===== src/rtl/bdm_target.sv =====
// BKGD single-wire BDM target: decodes host-timed bits, answers SYNC, runs a
// small command subset against a byte-wide memory port, and drives replies.
module bdm_target #(
  parameter int unsigned CYC = 4
) (
  input  logic        clk,
  input  logic        rst,
  input  logic        bkgd_in,
  output logic        bkgd_oe,
  output logic [15:0] mem_addr,
  output logic        mem_rd,
  input  logic [7:0]  mem_rdata,
  output logic        mem_wr,
  output logic [7:0]  mem_wdata,
  output logic        bgnd_active,
  output logic [7:0]  last_cmd
);

  localparam int unsigned LOW_MAX  = 256 * CYC;
  localparam int unsigned T_SYNC   = 128 * CYC;
  localparam int unsigned T_SAMPLE = 10 * CYC;
  localparam int unsigned T_HOLD   = 13 * CYC;
  localparam int unsigned T_SDLY   = 16 * CYC;
  localparam int unsigned T_SRESP  = 128 * CYC;
  localparam int unsigned LW       = $clog2(LOW_MAX + 1);
  localparam int unsigned TW       = $clog2(T_SRESP + 1);

  typedef enum logic [3:0] {
    IDLE, RX_AH, RX_AL, RX_DATA, RD, RD_WAIT, WR, TX,
    SYNC_WAIT, SYNC_DLY, SYNC_RESP
  } state_t;

  state_t      state;
  logic        bkgd_s1, bkgd_s, bkgd_d;
  logic [1:0]  mask_cnt;
  logic [LW-1:0] lowcnt;
  logic [TW-1:0] tmr;
  logic        win;
  logic [2:0]  bitcnt;
  logic [6:0]  sr;
  logic [7:0]  addr_hi;
  logic [7:0]  txbyte;

  logic line_fall, line_rise, fall, sync_hit, sample, tx_end;
  logic [7:0] rx_next;

  always_comb begin
    line_fall = bkgd_d & ~bkgd_s;
    line_rise = ~bkgd_d & bkgd_s;
    fall      = line_fall & ~bkgd_oe & (mask_cnt == 2'd0);
    // Fires on the single cycle lowcnt crosses the threshold, so a saturated
    // count left over from an earlier SYNC cannot retrigger.
    sync_hit  = ~bkgd_s & ~line_fall & (state != SYNC_RESP) &
                (lowcnt == LW'(T_SYNC - 1));
    sample    = win & (tmr == TW'(T_SAMPLE - 1));
    tx_end    = win & (tmr == TW'(T_HOLD - 1));
    rx_next   = {sr, bkgd_s};
  end

  always_ff @(posedge clk) begin
    if (rst) begin
      state       <= IDLE;
      bkgd_s1     <= 1'b1;
      bkgd_s      <= 1'b1;
      bkgd_d      <= 1'b1;
      mask_cnt    <= '0;
      lowcnt      <= '0;
      tmr         <= '0;
      win         <= 1'b0;
      bitcnt      <= '0;
      sr          <= '0;
      addr_hi     <= '0;
      txbyte      <= '0;
      bkgd_oe     <= 1'b0;
      mem_addr    <= '0;
      mem_rd      <= 1'b0;
      mem_wr      <= 1'b0;
      mem_wdata   <= '0;
      bgnd_active <= 1'b0;
      last_cmd    <= '0;
    end else begin
      bkgd_s1 <= bkgd_in;
      bkgd_s  <= bkgd_s1;
      bkgd_d  <= bkgd_s;

      if (bkgd_oe)               mask_cnt <= 2'd2;
      else if (mask_cnt != 2'd0) mask_cnt <= mask_cnt - 2'd1;

      // Our own SYNC response holds the line low; it must not count as a host SYNC.
      if (line_fall)
        lowcnt <= '0;
      else if (!bkgd_s && state != SYNC_RESP && lowcnt != LW'(LOW_MAX))
        lowcnt <= lowcnt + 1'b1;

      tmr    <= tmr + 1'b1;
      mem_rd <= 1'b0;
      mem_wr <= 1'b0;

      if (sync_hit) begin
        state   <= SYNC_WAIT;
        bkgd_oe <= 1'b0;
        win     <= 1'b0;
        bitcnt  <= '0;
      end else begin
        case (state)
          IDLE, RX_AH, RX_AL, RX_DATA: begin
            if (fall) begin
              win <= 1'b1;
              tmr <= '0;
            end else if (sample) begin
              win    <= 1'b0;
              sr     <= rx_next[6:0];
              bitcnt <= bitcnt + 3'd1;
              if (bitcnt == 3'd7) begin
                case (state)
                  IDLE: begin
                    last_cmd <= rx_next;
                    case (rx_next)
                      8'h90: bgnd_active <= 1'b1;
                      8'h08: bgnd_active <= 1'b0;
                      8'hE4: begin
                        txbyte <= {1'b1, bgnd_active, 6'b0};
                        state  <= TX;
                      end
                      8'hC4: state <= RX_DATA;
                      8'hE0, 8'hC0: state <= RX_AH;
                      default: ;
                    endcase
                  end
                  RX_AH: begin
                    addr_hi <= rx_next;
                    state   <= RX_AL;
                  end
                  RX_AL: begin
                    mem_addr <= {addr_hi, rx_next};
                    if (last_cmd == 8'hE0) begin
                      mem_rd <= 1'b1;
                      state  <= RD;
                    end else begin
                      state <= RX_DATA;
                    end
                  end
                  default: begin
                    if (last_cmd == 8'hC4) begin
                      bgnd_active <= rx_next[6];
                      state       <= IDLE;
                    end else begin
                      mem_wdata <= rx_next;
                      mem_wr    <= 1'b1;
                      state     <= WR;
                    end
                  end
                endcase
              end
            end
          end
          RD:      state <= RD_WAIT;
          RD_WAIT: begin
            txbyte <= mem_rdata;
            state  <= TX;
          end
          WR:      state <= IDLE;
          TX: begin
            if (fall) begin
              win     <= 1'b1;
              tmr     <= '0;
              bkgd_oe <= ~txbyte[7];
            end else if (tx_end) begin
              win     <= 1'b0;
              bkgd_oe <= 1'b0;
              txbyte  <= {txbyte[6:0], 1'b0};
              bitcnt  <= bitcnt + 3'd1;
              if (bitcnt == 3'd7) state <= IDLE;
            end
          end
          SYNC_WAIT: begin
            if (line_rise) begin
              state <= SYNC_DLY;
              tmr   <= '0;
            end
          end
          SYNC_DLY: begin
            // Rise is seen one clk after the synchronized edge, hence the -2.
            if (tmr == TW'(T_SDLY - 2)) begin
              bkgd_oe <= 1'b1;
              tmr     <= '0;
              state   <= SYNC_RESP;
            end
          end
          SYNC_RESP: begin
            if (tmr == TW'(T_SRESP - 1)) begin
              bkgd_oe <= 1'b0;
              state   <= IDLE;
            end
          end
          default: state <= IDLE;
        endcase
      end
    end
  end

endmodule


===== config.mk =====
export PLATFORM = asap7
export DESIGN_NAME = bdm_target
export DESIGN_NICKNAME = d
export VERILOG_FILES = /design/src/rtl/bdm_target.sv
export SDC_FILE = /design/constraint.sdc
export NUM_CORES = 1
export LEC_CHECK = 0
export BUFFER_PORTS_ARGS = -buffer_cell BUFx2_ASAP7_75t_R
export CAP_MARGIN = 20
export CORE_UTILIZATION = 40
export CORNER = WC
export DETAILED_ROUTE_END_ITERATION = 8
export MAX_ROUTING_LAYER = M5
export PLACE_DENSITY = 0.63
export SYNTH_ARGS = -nofsm -noshare
export SYNTH_HDL_FRONTEND = slang
export SYNTH_SLANG_ARGS = --single-unit

===== constraint.sdc =====
# times in ps, capacitances in fF
create_clock -name clk -period 685 [get_ports clk]
set_input_delay 68.5 -clock clk [delete_from_list [all_inputs] [get_ports clk]]
set_output_delay 68.5 -clock clk [all_outputs]
set_load 1 [all_outputs]

After elaboration in Yosys (flattened, before gate mapping)
Index checks and enable logic that the tools add are counted.
- reductions and logical operators: 33
- muxes and demuxes: 49
- eq/ne operators: 50
- add/sub/neg operators: 4
- bitwise operators: 23
- operator list (operator ; count):
    == test 8 bit (second input constant) ; 7
    2-to-1 mux 8 bit ; 7
    2-to-1 mux 10 bit ; 4
    2-to-1 mux 4 bit ; 10
    != test 3 bit (second input constant) ; 11
    == test 10 x 6 -> 1 bit (second input constant) ; 3
    one-hot mux 10 bit (3 select lines) ; 1
    one-hot mux 4 bit (7 select lines) ; 1
    one-hot mux 4 bit (3 select lines) ; 2
    one-hot mux 8 bit (3 select lines) ; 1
    != test 2 bit (second input constant) ; 10
    AND reduction 10 bit ; 2
    2-to-1 mux 3 bit ; 6
    AND reduction 6 bit ; 3
    NOT 1 bit ; 14
    == test 4 x 3 -> 1 bit (second input constant) ; 3
    == test 4 bit (second input constant) ; 3
    adder 11 x 1 -> 11 bit (second input constant) ; 1
    == test 11 x 9 -> 1 bit (second input constant) ; 1
    != test 11 bit (second input constant) ; 1
    adder 10 x 1 -> 10 bit (second input constant) ; 1
    == test 10 x 9 -> 1 bit (second input constant) ; 1
    2-to-1 mux 1 bit ; 10
    OR reduction 2 bit ; 5
    other kinds (33) ; 51
- bits in registers: 93
- bits of input ports: 11
- logic and storage cells: 180

Depth between registers and ports, before layout
Gate-level depths: netlist of the first run.
- depth after elaboration: 9
- gate-level depth with buffers: 10

Worst setup path after synthesis of the first run
Ideal clock, no wire load.
- path type: flip-flop to flip-flop
- start: register tmr[0]
- end: register addr_hi[6]
- arrival time: 510.8 ps
- path slack: 146.9 ps
- cell stages (with the launch flop): 11
- library setup time: 27.3 ps
- cell sequence: DFFHQNx1 > BUFx6f > OR3x2 > OR3x1 > OR3x1 > OR5x1 > BUFx6f > BUFx12f > NAND2x1 > OA211x2 > BUFx3
- cells in the longest elaborated chain, start to end: 3
- RTL lines (what ; line ; text):
    start: declaration ; 37 ; logic [TW-1:0] tmr;
    start signal: assignment ; 95 ; tmr <= tmr + 1'b1;
    == test 10 x 6 -> 1 bit ; 55 ; sample = win & (tmr == TW'(T_SAMPLE - 1));
    AND 1 bit ; 55 ;
    AND reduction 6 bit (no line) ; -- ;
    end signal: assignment ; 131 ; addr_hi <= rx_next;
    end: declaration ; 41 ; logic [7:0] addr_hi;
Every way passes these cells.
A chain may end at the register's enable or synchronous reset.

Final worst setup path of the first run
- start: register tmr[1]
- end: register addr_hi[6]
The elaborated chain is that of the path after synthesis.

==> results of run 1 <==
==> area by class of cell <==
| type | count | share of cell area, % |
|---|---|---|
| clock inverters | 2 | 0.253 |
| well taps | 98 | 3.82 |
| clock buffers | 14 | 2.86 |
| multi-input cells | 333 | 46.9 |
| flip-flops and latches | 93 | 36.2 |
| inverters | 73 | 4.29 |
| repair buffers | 57 | 5.61 |
==> cell usage in the layout (no fill, tap or decap), types with 2 or more instances in the layout <==
cell / count
DFFHQNx1: 93
INVx1: 72
NAND2x1: 70
BUFx2: 56
OA211x2: 54
AND3x1: 37
OR3x1: 21
OR4x1: 18
OA21x2: 14
NOR2x1: 13
OAI21x1: 12
AND2x2: 11
OR2x2: 9
BUFx4: 9
AND4x1: 8
AO21x1: 7
AO221x1: 7
AOI21x1: 7
OR5x1: 6
AOI211x1: 5
NOR3x1: 5
OR4x2: 4
XOR2x2: 3
OR5x2: 3
OA31x2: 3
XNOR2x2: 3
BUFx4f: 3
AND5x1: 2
AO32x1: 2
AND5x2: 2
AND4x2: 2
NAND3x1: 2
BUFx24: 2
==> sequential cells by signal (all words and copies together) (netlist names) <==
register,flops
last_cmd,8
lowcnt,11
mem_wdata,8
mask_cnt,2
mem_rd,1
tmr,10
bgnd_active,1
mem_addr,16
addr_hi,8
bkgd_d,1
sr,7
bkgd_oe,1
bkgd_s1,1
mem_wr,1
state,4
txbyte,8
win,1
bitcnt,3
bkgd_s,1
==> Yosys cell counts <==
cell type | count | area share (%)
DFFHQNx1 | 93 | 37
INVx1 | 73 | 4.4
NAND2x1 | 70 | 8.4
OA211x2 | 54 | 8.6
BUFx2 | 40 | 4.0
AND3x1 | 37 | 4.4
BUFx3 | 28 | 3.4
OR3x1 | 21 | 2.5
OR4x1 | 18 | 2.5
OA21x2 | 14 | 2.0
NOR2x1 | 13 | 1.6
OAI21x1 | 12 | 1.9
AND2x2 | 11 | 1.3
BUFx6f | 10 | 2.0
OR2x2 | 9 | 1.1
AND4x1 | 8 | 1.1
AO21x1 | 7 | 0.84
AO221x1 | 7 | 1.4
AOI21x1 | 7 | 1.1
OR5x1 | 6 | 0.96
AOI211x1 | 5 | 1.2
NOR3x1 | 5 | 1.1
OR4x2 | 4 | 0.64
OA31x2 | 3 | 0.90
OR5x2 | 3 | 0.54
XNOR2x2 | 3 | 0.66
XOR2x2 | 3 | 0.66
AND4x2 | 2 | 0.32
AND5x1 | 2 | 0.32
AND5x2 | 2 | 0.80
AO32x1 | 2 | 0.32
NAND3x1 | 2 | 0.44
AND2x4 | 1 | 0.20
BUFx12f | 1 | 0.36
BUFx4f | 1 | 0.16
BUFx8 | 1 | 0.24
OR2x4 | 1 | 0.16
OR3x2 | 1 | 0.14
==> per-layer routing <==
layer	up-vias	share of wire (%)
M1	1923	-
M2	2506	45
M3	265	44
M4	35	8.1
M5	0	2.8
M6	0	0
M7	-	0
==> power by group through the flow <==
stage	Sequential [mW]	Combinational (mW)	Clock, mW
global placement	0.133	0.00756	0
floorplan	0.133	0.00708	0
CTS	0.127	0.00769	0.0932
global route	0.127	0.00805	0.0973
finish	0.127	0.00767	0.0920
detailed placement	0.133	0.00758	0
==> worst paths after layout <==
check / startpoint / to
setup / recovery: tmr[1]$_SDFF_PP0_ / addr_hi[6]$_SDFFE_PP0P_
hold / removal: mem_rdata[0] / txbyte[0]$_SDFFE_PP0P_
hold reg to reg: bkgd_s1$_SDFF_PP1_ / bkgd_s$_SDFF_PP1_
setup reg to reg: tmr[1]$_SDFF_PP0_ / addr_hi[6]$_SDFFE_PP0P_
==> kinds of logic (layout without fill, tap and decap cells) <==
logic type / after synthesis / count (layout) / share of synthesized area, %
buffers and inverters: 154 / 146 / 14.5
AND/OR/NAND/NOR: 216 / 216 / 28.6
XOR/XNOR: 6 / 6 / 1.32
flip-flops: 93 / 93 / 37.2
AO/OA/AOI/OAI: 111 / 111 / 18.3
==> worst register-to-register path, delay by kind of cell, from the launching register on <==
kind / cells / stage delay [ps]
AO/OA/AOI/OAI: 1 / 46
AND/OR/NAND/NOR: 5 / 393
flip-flops: 1 / 109
==> timing repair <==
item                                    4_1_cts  5_1_grt
endpoints found under the setup margin        0        0
hold endpoints to repair                      1        0
hold buffers                                  1        0
setup buffers                                 0        0
==> results_dict.tcl, run 1 <==
set metrics [dict create \
    status "finished, final reports clean" \
    power_frac_comb_pct 3.4 \
    clk_latency_ps 96 \
    drc 0 \
    slowest_stage "OR5x1" \
    vias_per_cell 7.06 \
    place_area_um2 72.4 \
    rrSetupSlack_ps 117 \
    worstRegToRegCells 6 \
    grt_pass1_wl_um 2120 \
    fill_cells 865 \
    path_delay_family "simple AND/OR/NAND/NOR gates" \
    numCtsBuffers 9 \
    core_area_um2 178 \
    drt_iter0_markers 163 \
    m2_length_um 589 \
    worstMarginPinSlew_ps 210 \
    numClockSinks 93 \
    htreeDepth 3 \
    layout-drive-gt1-share_pct 32.3 \
    cpMostUsedCell "OR3x1" \
    slew_headroom_pct 34.3 \
    power.total_mw 0.227 \
    rsz0062_at_grt "false" \
    die_w_um 15.5 \
    die_h_um 15.5 \
    cts_tree "done" \
    switchingPower_mw 0.0479 \
    critPathArrivalTime_ps 642 \
    cts_resized 0 \
    fin_crit_ps 568 \
    seq_area_um2 27.1 \
    crit_path_end_kind "flip-flop" \
    syn_nets 591 \
    path_clk_slew_ps 40 \
    grt.m4_usage_pct 1.90 \
    hold_ws_ps 16.8 \
    synth-warning-count 1 \
    place_ws_ps 121 \
    crit_buf_inv 0 \
    hold_viol 0 \
    syn_inst 580 \
    wl_per_cell_um 1.96 \
    crit_type "flip-flop to flip-flop" \
    portBuffers 46 \
    drt_pass1_iterations 4 \
    cp_cell_sequence "OR3x2 -> OR3x1 -> OR3x1 -> OR5x1 -> NAND2x1 -> OA211x2" \
    grt-busiest-layer "M2" \
    core.rowCount 49 \
    seqPwrFrac_pct 56.1 \
    setup_viol 0 \
    nets 578 \
    skew_ps 7.08 \
    die_area_um2 240 \
    antenna_cells 0 \
    gp_congestion 0.578 \
    syn_area_um2 72.8 \
    synth_cell_types 38 \
    dpl.cell_count 653 \
    fin_crit_sh_pct 82.9 \
    grt_usage_pct 8.73 \
    switching_share_pct 21.1 \
    fin_setup_tns_ps 0 \
    initial_core_util_pct 40.9 \
    vdd_ir_drop_max_uv 1050 \
    path_depth 6 \
    ant_nets 0 \
    power_density_nw_per_um2 3030 \
    cp_slowest_stage_delay_ps 141 \
    whs_path_depth 4 \
    hold_class "input pin to flip-flop" \
    grt_pass1_vias 4288 \
    p_clk_share_pct 40.5 \
    grt_max_degree 33 \
    synth_sequential_area_ratio_pct 37.2 \
    fin_cells 670 \
    cp_data_required_time_ps 759 \
    p_leak_nw 1010 \
    m3_usage_pct 11.8 \
    grt_remaining_overflow 0 \
    maxSlewViolCount 0 \
    cp-start-kind "flip-flop" \
    post-route-util_pct 42.1 \
    ys_ff_latch 93 \
    m3_length_um 583 \
    power.internal_mw 0.178 \
    clock.fmax_mhz 1760 \
    drt_wl_total_um 1320 \
    vias 4729 \
    finalInstanceArea_um2 74.9 \
    multiInputGateArea_um2 35.1 \
    cp_max_fo 16 \
    clockBufferDepth 2 \
    wl_m4_um 106 \
    root_buffer "BUFx4" \
    syn_area_per_cell_um2 0.126 \
    syn_to_final_growth_pct 2.78 \
    detailed_place_hpwl_um 973 \
    setup_slack_ps 117 \
    io_pins 47 \
    drv_cap 0 \
    use_m2_pct 17.0 \
]
(Power assumes the default switching activity.)
==> run 2: changes to the inputs <==
--- a/config.mk
+++ b/config.mk
@@ -11,7 +11,7 @@
 export CORNER = WC
 export DETAILED_ROUTE_END_ITERATION = 8
 export MAX_ROUTING_LAYER = M5
-export PLACE_DENSITY = 0.63
+export PLACE_DENSITY = 0.65
 export SYNTH_ARGS = -nofsm -noshare
 export SYNTH_HDL_FRONTEND = slang
 export SYNTH_SLANG_ARGS = --single-unit
==> constraint.sdc (replaced) <==
# times in ps, capacitances in fF
create_clock -name clk -period 500 [get_ports clk]
set_input_delay 50 -clock clk [delete_from_list [all_inputs] [get_ports clk]]
set_output_delay 50 -clock clk [all_outputs]
set_load 1 [all_outputs]
==> results_dict.tcl, run 2 (same netlist as run 1, synthesis figures left out) <==
set metrics [dict create \
    die_h_um 15.5 \
    clk_latency_ps 99 \
    path_clk_slew_ps 45 \
    crit_type "flip-flop to flip-flop" \
    die_area_um2 240 \
    root_buffer "BUFx4" \
    rrSetupSlack_ps 10 \
    top_regs "mem_addr (16), lowcnt (11), tmr (10)" \
    syn_to_final_growth_pct 9.63 \
    clockBufferDepth 2 \
    cts_resized 0 \
    setup_slack_ps 10.3 \
    power.total_mw 0.304 \
    fin_crit_ps 490 \
    htreeDepth 3 \
    critPathArrivalTime_ps 567 \
    fill_cells 896 \
    rsz0062_at_grt "true" \
    r2r-start "tmr[2]$_SDFF_PP0_" \
    hold_viol 0 \
    gp_congestion 0.599 \
    cts_tree "done" \
    detailed_place_hpwl_um 1040 \
    place_area_um2 75.8 \
    mostFrequentLayoutCells "BUFx2, DFFHQNx1, INVx1, NAND2x1, OA211x2" \
    whs_path_depth 3 \
    layout_commonest_cell "BUFx2" \
    core.rowCount 49 \
    top_register "mem_addr" \
    initial_core_util_pct 40.9 \
    maxSlewViolCount 0 \
    vias_per_cell 7.02 \
    p_leak_nw 1120 \
    worstRegToRegCells 7 \
    cp_data_required_time_ps 577 \
    fin_crit_sh_pct 97.9 \
    grt_remaining_overflow 0 \
    skew_ps 8.19 \
    portBuffers 46 \
    hold_class "input pin to flip-flop" \
    drv_cap 0 \
    cp_max_fo 8 \
    antenna_cells 0 \
    wl_per_cell_um 1.94 \
    vdd_ir_drop_max_uv 1590 \
    drt_pass1_iterations 3 \
    status "finished, final reports clean" \
    slew_headroom_pct 51.6 \
    grt_pass1_wl_um 2240 \
    power_density_nw_per_um2 3810 \
    setup_viol 0 \
    crit_path_end_kind "flip-flop" \
    grt_pass1_vias 4640 \
    min_from "mem_rdata[4]" \
    layout-drive-gt1-share_pct 38.5 \
    hold_end "txbyte[4]$_SDFFE_PP0P_" \
    post-route-util_pct 44.9 \
    vias 5059 \
    io_pins 47 \
    grt_max_degree 33 \
    numCtsBuffers 9 \
    cp-start-kind "flip-flop" \
    reg2reg_to "mem_wdata[5]$_SDFFE_PP0P_" \
    nets 629 \
    die_w_um 15.5 \
    drt_wl_total_um 1400 \
    finalInstanceArea_um2 79.8 \
    drc 0 \
    drt_iter0_markers 150 \
    clock.fmax_mhz 2040 \
    largest_reg_flops 16 \
    place_ws_ps 7.91 \
    core_area_um2 178 \
    grt_usage_pct 9.24 \
    worstMarginPinSlew_ps 155 \
    ant_nets 0 \
    numClockSinks 93 \
]
==> run 2: cell count changes in the layout (fill, tap and decap cells not counted), sizes merged <==
cell     previous run  this run
BUF                71       118
CKINVDC             0         4
==> run 2: how the worst max path moves through the flow <==
stage / start / slack (ps) / depth (start not counted) / end
2_1_floorplan: tmr[0]$_SDFF_PP0_ / -35 / 10 / addr_hi[6]$_SDFFE_PP0P_
3_3_place_gp: bkgd_s$_SDFF_PP1_ / 8 / 6 / state[0]$_SDFFE_PP0P_
3_5_place_dp: bkgd_s$_SDFF_PP1_ / 8 / 6 / state[0]$_SDFFE_PP0P_
4_1_cts: bkgd_s$_SDFF_PP1_ / 2 / 6 / state[0]$_SDFFE_PP0P_
5_1_grt: tmr[2]$_SDFF_PP0_ / -0.7 / 7 / mem_wdata[5]$_SDFFE_PP0P_
6_report: tmr[2]$_SDFF_PP0_ / 10 / 7 / mem_wdata[5]$_SDFFE_PP0P_
==> run 2: what timing repair did <==
item	in CTS	in global routing
setup buffers	0	7
hold buffers	4	3
endpoints found under the hold margin	3	3
endpoints found under the setup margin	0	17
==> run 2: per-stage QoR <==
stage	std cells	TNS (ps)	hold WS (ps)
after global placement	690	0	72.1
after floorplan	580	-455	66.4
after CTS	710	0	1.10
after detailed placement	690	0	71.0
after global routing	721	-0.686	3.26
final	721	0	8.57
==> run 2: power breakdown <==
group / total (mW) / internal (mW) / leakage, nW / switching, mW
combinational: 0.0123 / 0.00492 / 843 / 0.00652
clock: 0.118 / 0.0490 / 36.7 / 0.0691
sequential: 0.174 / 0.173 / 236 / 0.000642
total: 0.304 / 0.227 / 1120 / 0.0763
==> run 2: layout make-up <==
type	instances	area, um2	share of cell area [%]
multi-input cells	333	35.4	44.3
flip-flops and latches	93	27.1	34.0
repair buffers	108	8.40	10.5
inverters	73	3.21	4.02
well taps	98	2.86	3.58
clock inverters	6	1.53	1.92
clock buffers	10	1.36	1.70
==> run 2: critical path, cell delays in order (launching register included) <==
cell	delay (ps)
DFFHQNx1	99
OR3x2	61
OR3x1	58
OR3x1	68
OR4x1	77
BUFx6f	44
NAND2x1	19
OA211x2	41
==> run 2: metal layers <==
metal	vias to the layer above	track usage (%)	wire [um]
M1	2025	-	-
M2	2769	17.4	605
M3	233	13.2	652
M4	32	2.09	109
M5	0	2.04	35
M6	0	-	0
M7	-	-	0
==> run 3: changes to the inputs <==
--- a/config.mk
+++ b/config.mk
@@ -7,11 +7,11 @@
 export LEC_CHECK = 0
 export BUFFER_PORTS_ARGS = -buffer_cell BUFx2_ASAP7_75t_R
 export CAP_MARGIN = 20
-export CORE_UTILIZATION = 40
+export CORE_UTILIZATION = 54
 export CORNER = WC
 export DETAILED_ROUTE_END_ITERATION = 8
 export MAX_ROUTING_LAYER = M5
-export PLACE_DENSITY = 0.65
+export PLACE_DENSITY_LB_ADDON = 0.1
 export SYNTH_ARGS = -nofsm -noshare
 export SYNTH_HDL_FRONTEND = slang
 export SYNTH_SLANG_ARGS = --single-unit
==> results_dict.tcl, run 3 (same netlist as run 1, synthesis figures left out) <==
set metrics [dict create \
    status "finished, final reports clean" \
    crit_type "flip-flop to flip-flop" \
    numClockSinks 93 \
    drv_cap 0 \
    clockBufferDepth 2 \
    vdd_ir_drop_max_uv 1630 \
    cp_max_fo 6 \
    hold_viol 0 \
    vias_per_cell 7.08 \
    grt_usage_pct 11.7 \
    wl_per_cell_um 1.91 \
    power_density_nw_per_um2 3650 \
    post-route-util_pct 59.3 \
    layout_commonest_cell "DFFHQNx1" \
    whs_path_depth 3 \
    path_clk_slew_ps 45 \
    fin_cells 696 \
    hold_class "input pin to flip-flop" \
    grt_pass1_vias 4476 \
    fin_crit_ps 493 \
    grt_remaining_overflow 0 \
    critPathArrivalTime_ps 571 \
    clk_latency_ps 98 \
    layout-drive-gt1-share_pct 37.9 \
    mostFrequentLayoutCells "DFFHQNx1, BUFx2, INVx1, NAND2x1, OA211x2" \
    die_h_um 13.6 \
    core_area_um2 131 \
    slew_headroom_pct 62.4 \
    m2_length_um 575 \
    die_w_um 13.6 \
    drt_iter0_markers 88 \
    drt_pass1_iterations 4 \
    gp_congestion 0.667 \
    wl_m4_um 116 \
    reg2reg_to "txbyte[0]$_SDFFE_PP0P_" \
    fin_setup_tns_ps 0 \
    worstMarginPinSlew_ps 120 \
    die_area_um2 185 \
    cts_tree "done" \
    portBuffers 46 \
    grt_max_degree 29 \
    cp_data_required_time_ps 579 \
    initial_core_util_pct 55.6 \
    drt_wl_total_um 1330 \
    cp_cell_sequence "OR3x2 -> OR3x1 -> OA31x2 -> OR4x2 -> OR4x1 -> AOI21x1 -> BUFx2" \
    worstRegToRegCells 7 \
    crit_path_end_kind "flip-flop" \
    root_buffer "BUFx4" \
    min_from "bkgd_in" \
    detailed_place_hpwl_um 994 \
    rrSetupSlack_ps 7 \
    rsz0062_at_grt "true" \
    clock.fmax_mhz 2030 \
    antenna_cells 0 \
    setup_viol 0 \
    fill_cells 709 \
    vias 4929 \
    core.rowCount 42 \
    slowest_stage "DFFHQNx1" \
    numCtsBuffers 9 \
    syn_to_final_growth_pct 6.69 \
    htreeDepth 3 \
    top_regs "mem_addr (16), lowcnt (11), tmr (10)" \
    top_register "mem_addr" \
    skew_ps 8.87 \
    cp_slowest_stage_delay_ps 95 \
    hold_end "bkgd_s1$_SDFF_PP1_" \
    p_leak_nw 1090 \
    dpl.cell_count 674 \
    ant_nets 0 \
    io_pins 47 \
    cp-start-kind "flip-flop" \
    nets 618 \
    grt_pass1_wl_um 2110 \
    r2r-start "tmr[2]$_SDFF_PP0_" \
    largest_reg_flops 16 \
    maxSlewViolCount 0 \
    m3_length_um 595 \
    drc 0 \
    fin_crit_sh_pct 98.6 \
]
## run 3: cell count changes in the layout (fill, tap and decap cells not counted), moves of 2 or more
cell / delta
BUFx2: -14
DFFHQNx1: -2
BUFx3: +3
DFFHQNx2: +2
BUFx4f: +2
CKINVDCx5p33: -2
## run 3: how the worst max path moves through the flow
| stage | from | end | cells past startpoint |
|---|---|---|---|
| floorplan | tmr[0]$_SDFF_PP0_ | addr_hi[6]$_SDFFE_PP0P_ | 10 |
| global placement | bkgd_s$_SDFF_PP1_ | state[0]$_SDFFE_PP0P_ | 6 |
| detailed placement | state[1]$_SDFFE_PP0P_ | state[0]$_SDFFE_PP0P_ | 6 |
| CTS | bkgd_s$_SDFF_PP1_ | state[0]$_SDFFE_PP0P_ | 6 |
| global route | tmr[2]$_SDFF_PP0_ | txbyte[0]$_SDFFE_PP0P_ | 7 |
| finish | tmr[2]$_SDFF_PP0_ | txbyte[0]$_SDFFE_PP0P_ | 7 |
## run 3: per-stage QoR
step / cell area (um2) / total power [mW] / hold WS [ps] / worst slack (ps)
2_1_floorplan: 73.4 / 0.191 / 66.4 / -34.5
3_3_place_gp: 75.3 / 0.193 / 68.0 / 16.5
3_5_place_dp: 75.3 / 0.193 / 68.8 / 13.3
4_1_cts: 77.4 / 0.285 / 5.04 / 6.73
5_1_grt: 77.7 / 0.291 / 1.00 / -4.17
6_report: 77.7 / 0.284 / 7.05 / 7.18
## run 3: repair_timing
action | 4_1_cts | 5_1_grt
endpoints found under the hold margin | 3 | 0
gates resized for setup | 0 | 3
endpoints found under the setup margin | 0 | 15
hold buffers | 3 | 0
setup buffers | 0 | 3
## run 3: area by class of cell
| cell class | count | area [um2] | area share, % |
|---|---|---|---|
| timing repair buffer | 97 | 7.64 | 9.83 |
| clock inverter | 5 | 0.714 | 0.919 |
| sequential | 93 | 27.1 | 34.9 |
| multi-input combinational | 333 | 35.4 | 45.5 |
| inverter | 73 | 3.22 | 4.15 |
| tap | 84 | 2.45 | 3.15 |
| clock buffer | 11 | 1.15 | 1.48 |
## run 3: metal layers
| layer | share of wire [%] | global-route usage (%) |
|---|---|---|
| M2 | 43 | 22.4 |
| M6 | 0 | - |
| M5 | 2.9 | 2.90 |
| M4 | 8.7 | 2.01 |
| M7 | 0 | - |
| M3 | 45 | 16.6 |
## run 3: where the power goes
group          total [mW]  switching [mW]  internal [mW]  leakage (nW)
clock network      0.0981          0.0617         0.0364          27.2
logic              0.0118         0.00637        0.00455           830
registers           0.174        0.000677          0.173           237
total               0.284          0.0687          0.214          1090
## run 3: critical path, delay by kind of cell (launching register included)
family | cells | cell delay [ps]
DFF | 1 | 95
buffers and inverters | 1 | 32
AOI/OAI and AO/OA | 2 | 75
and+or+nand+nor | 4 | 273
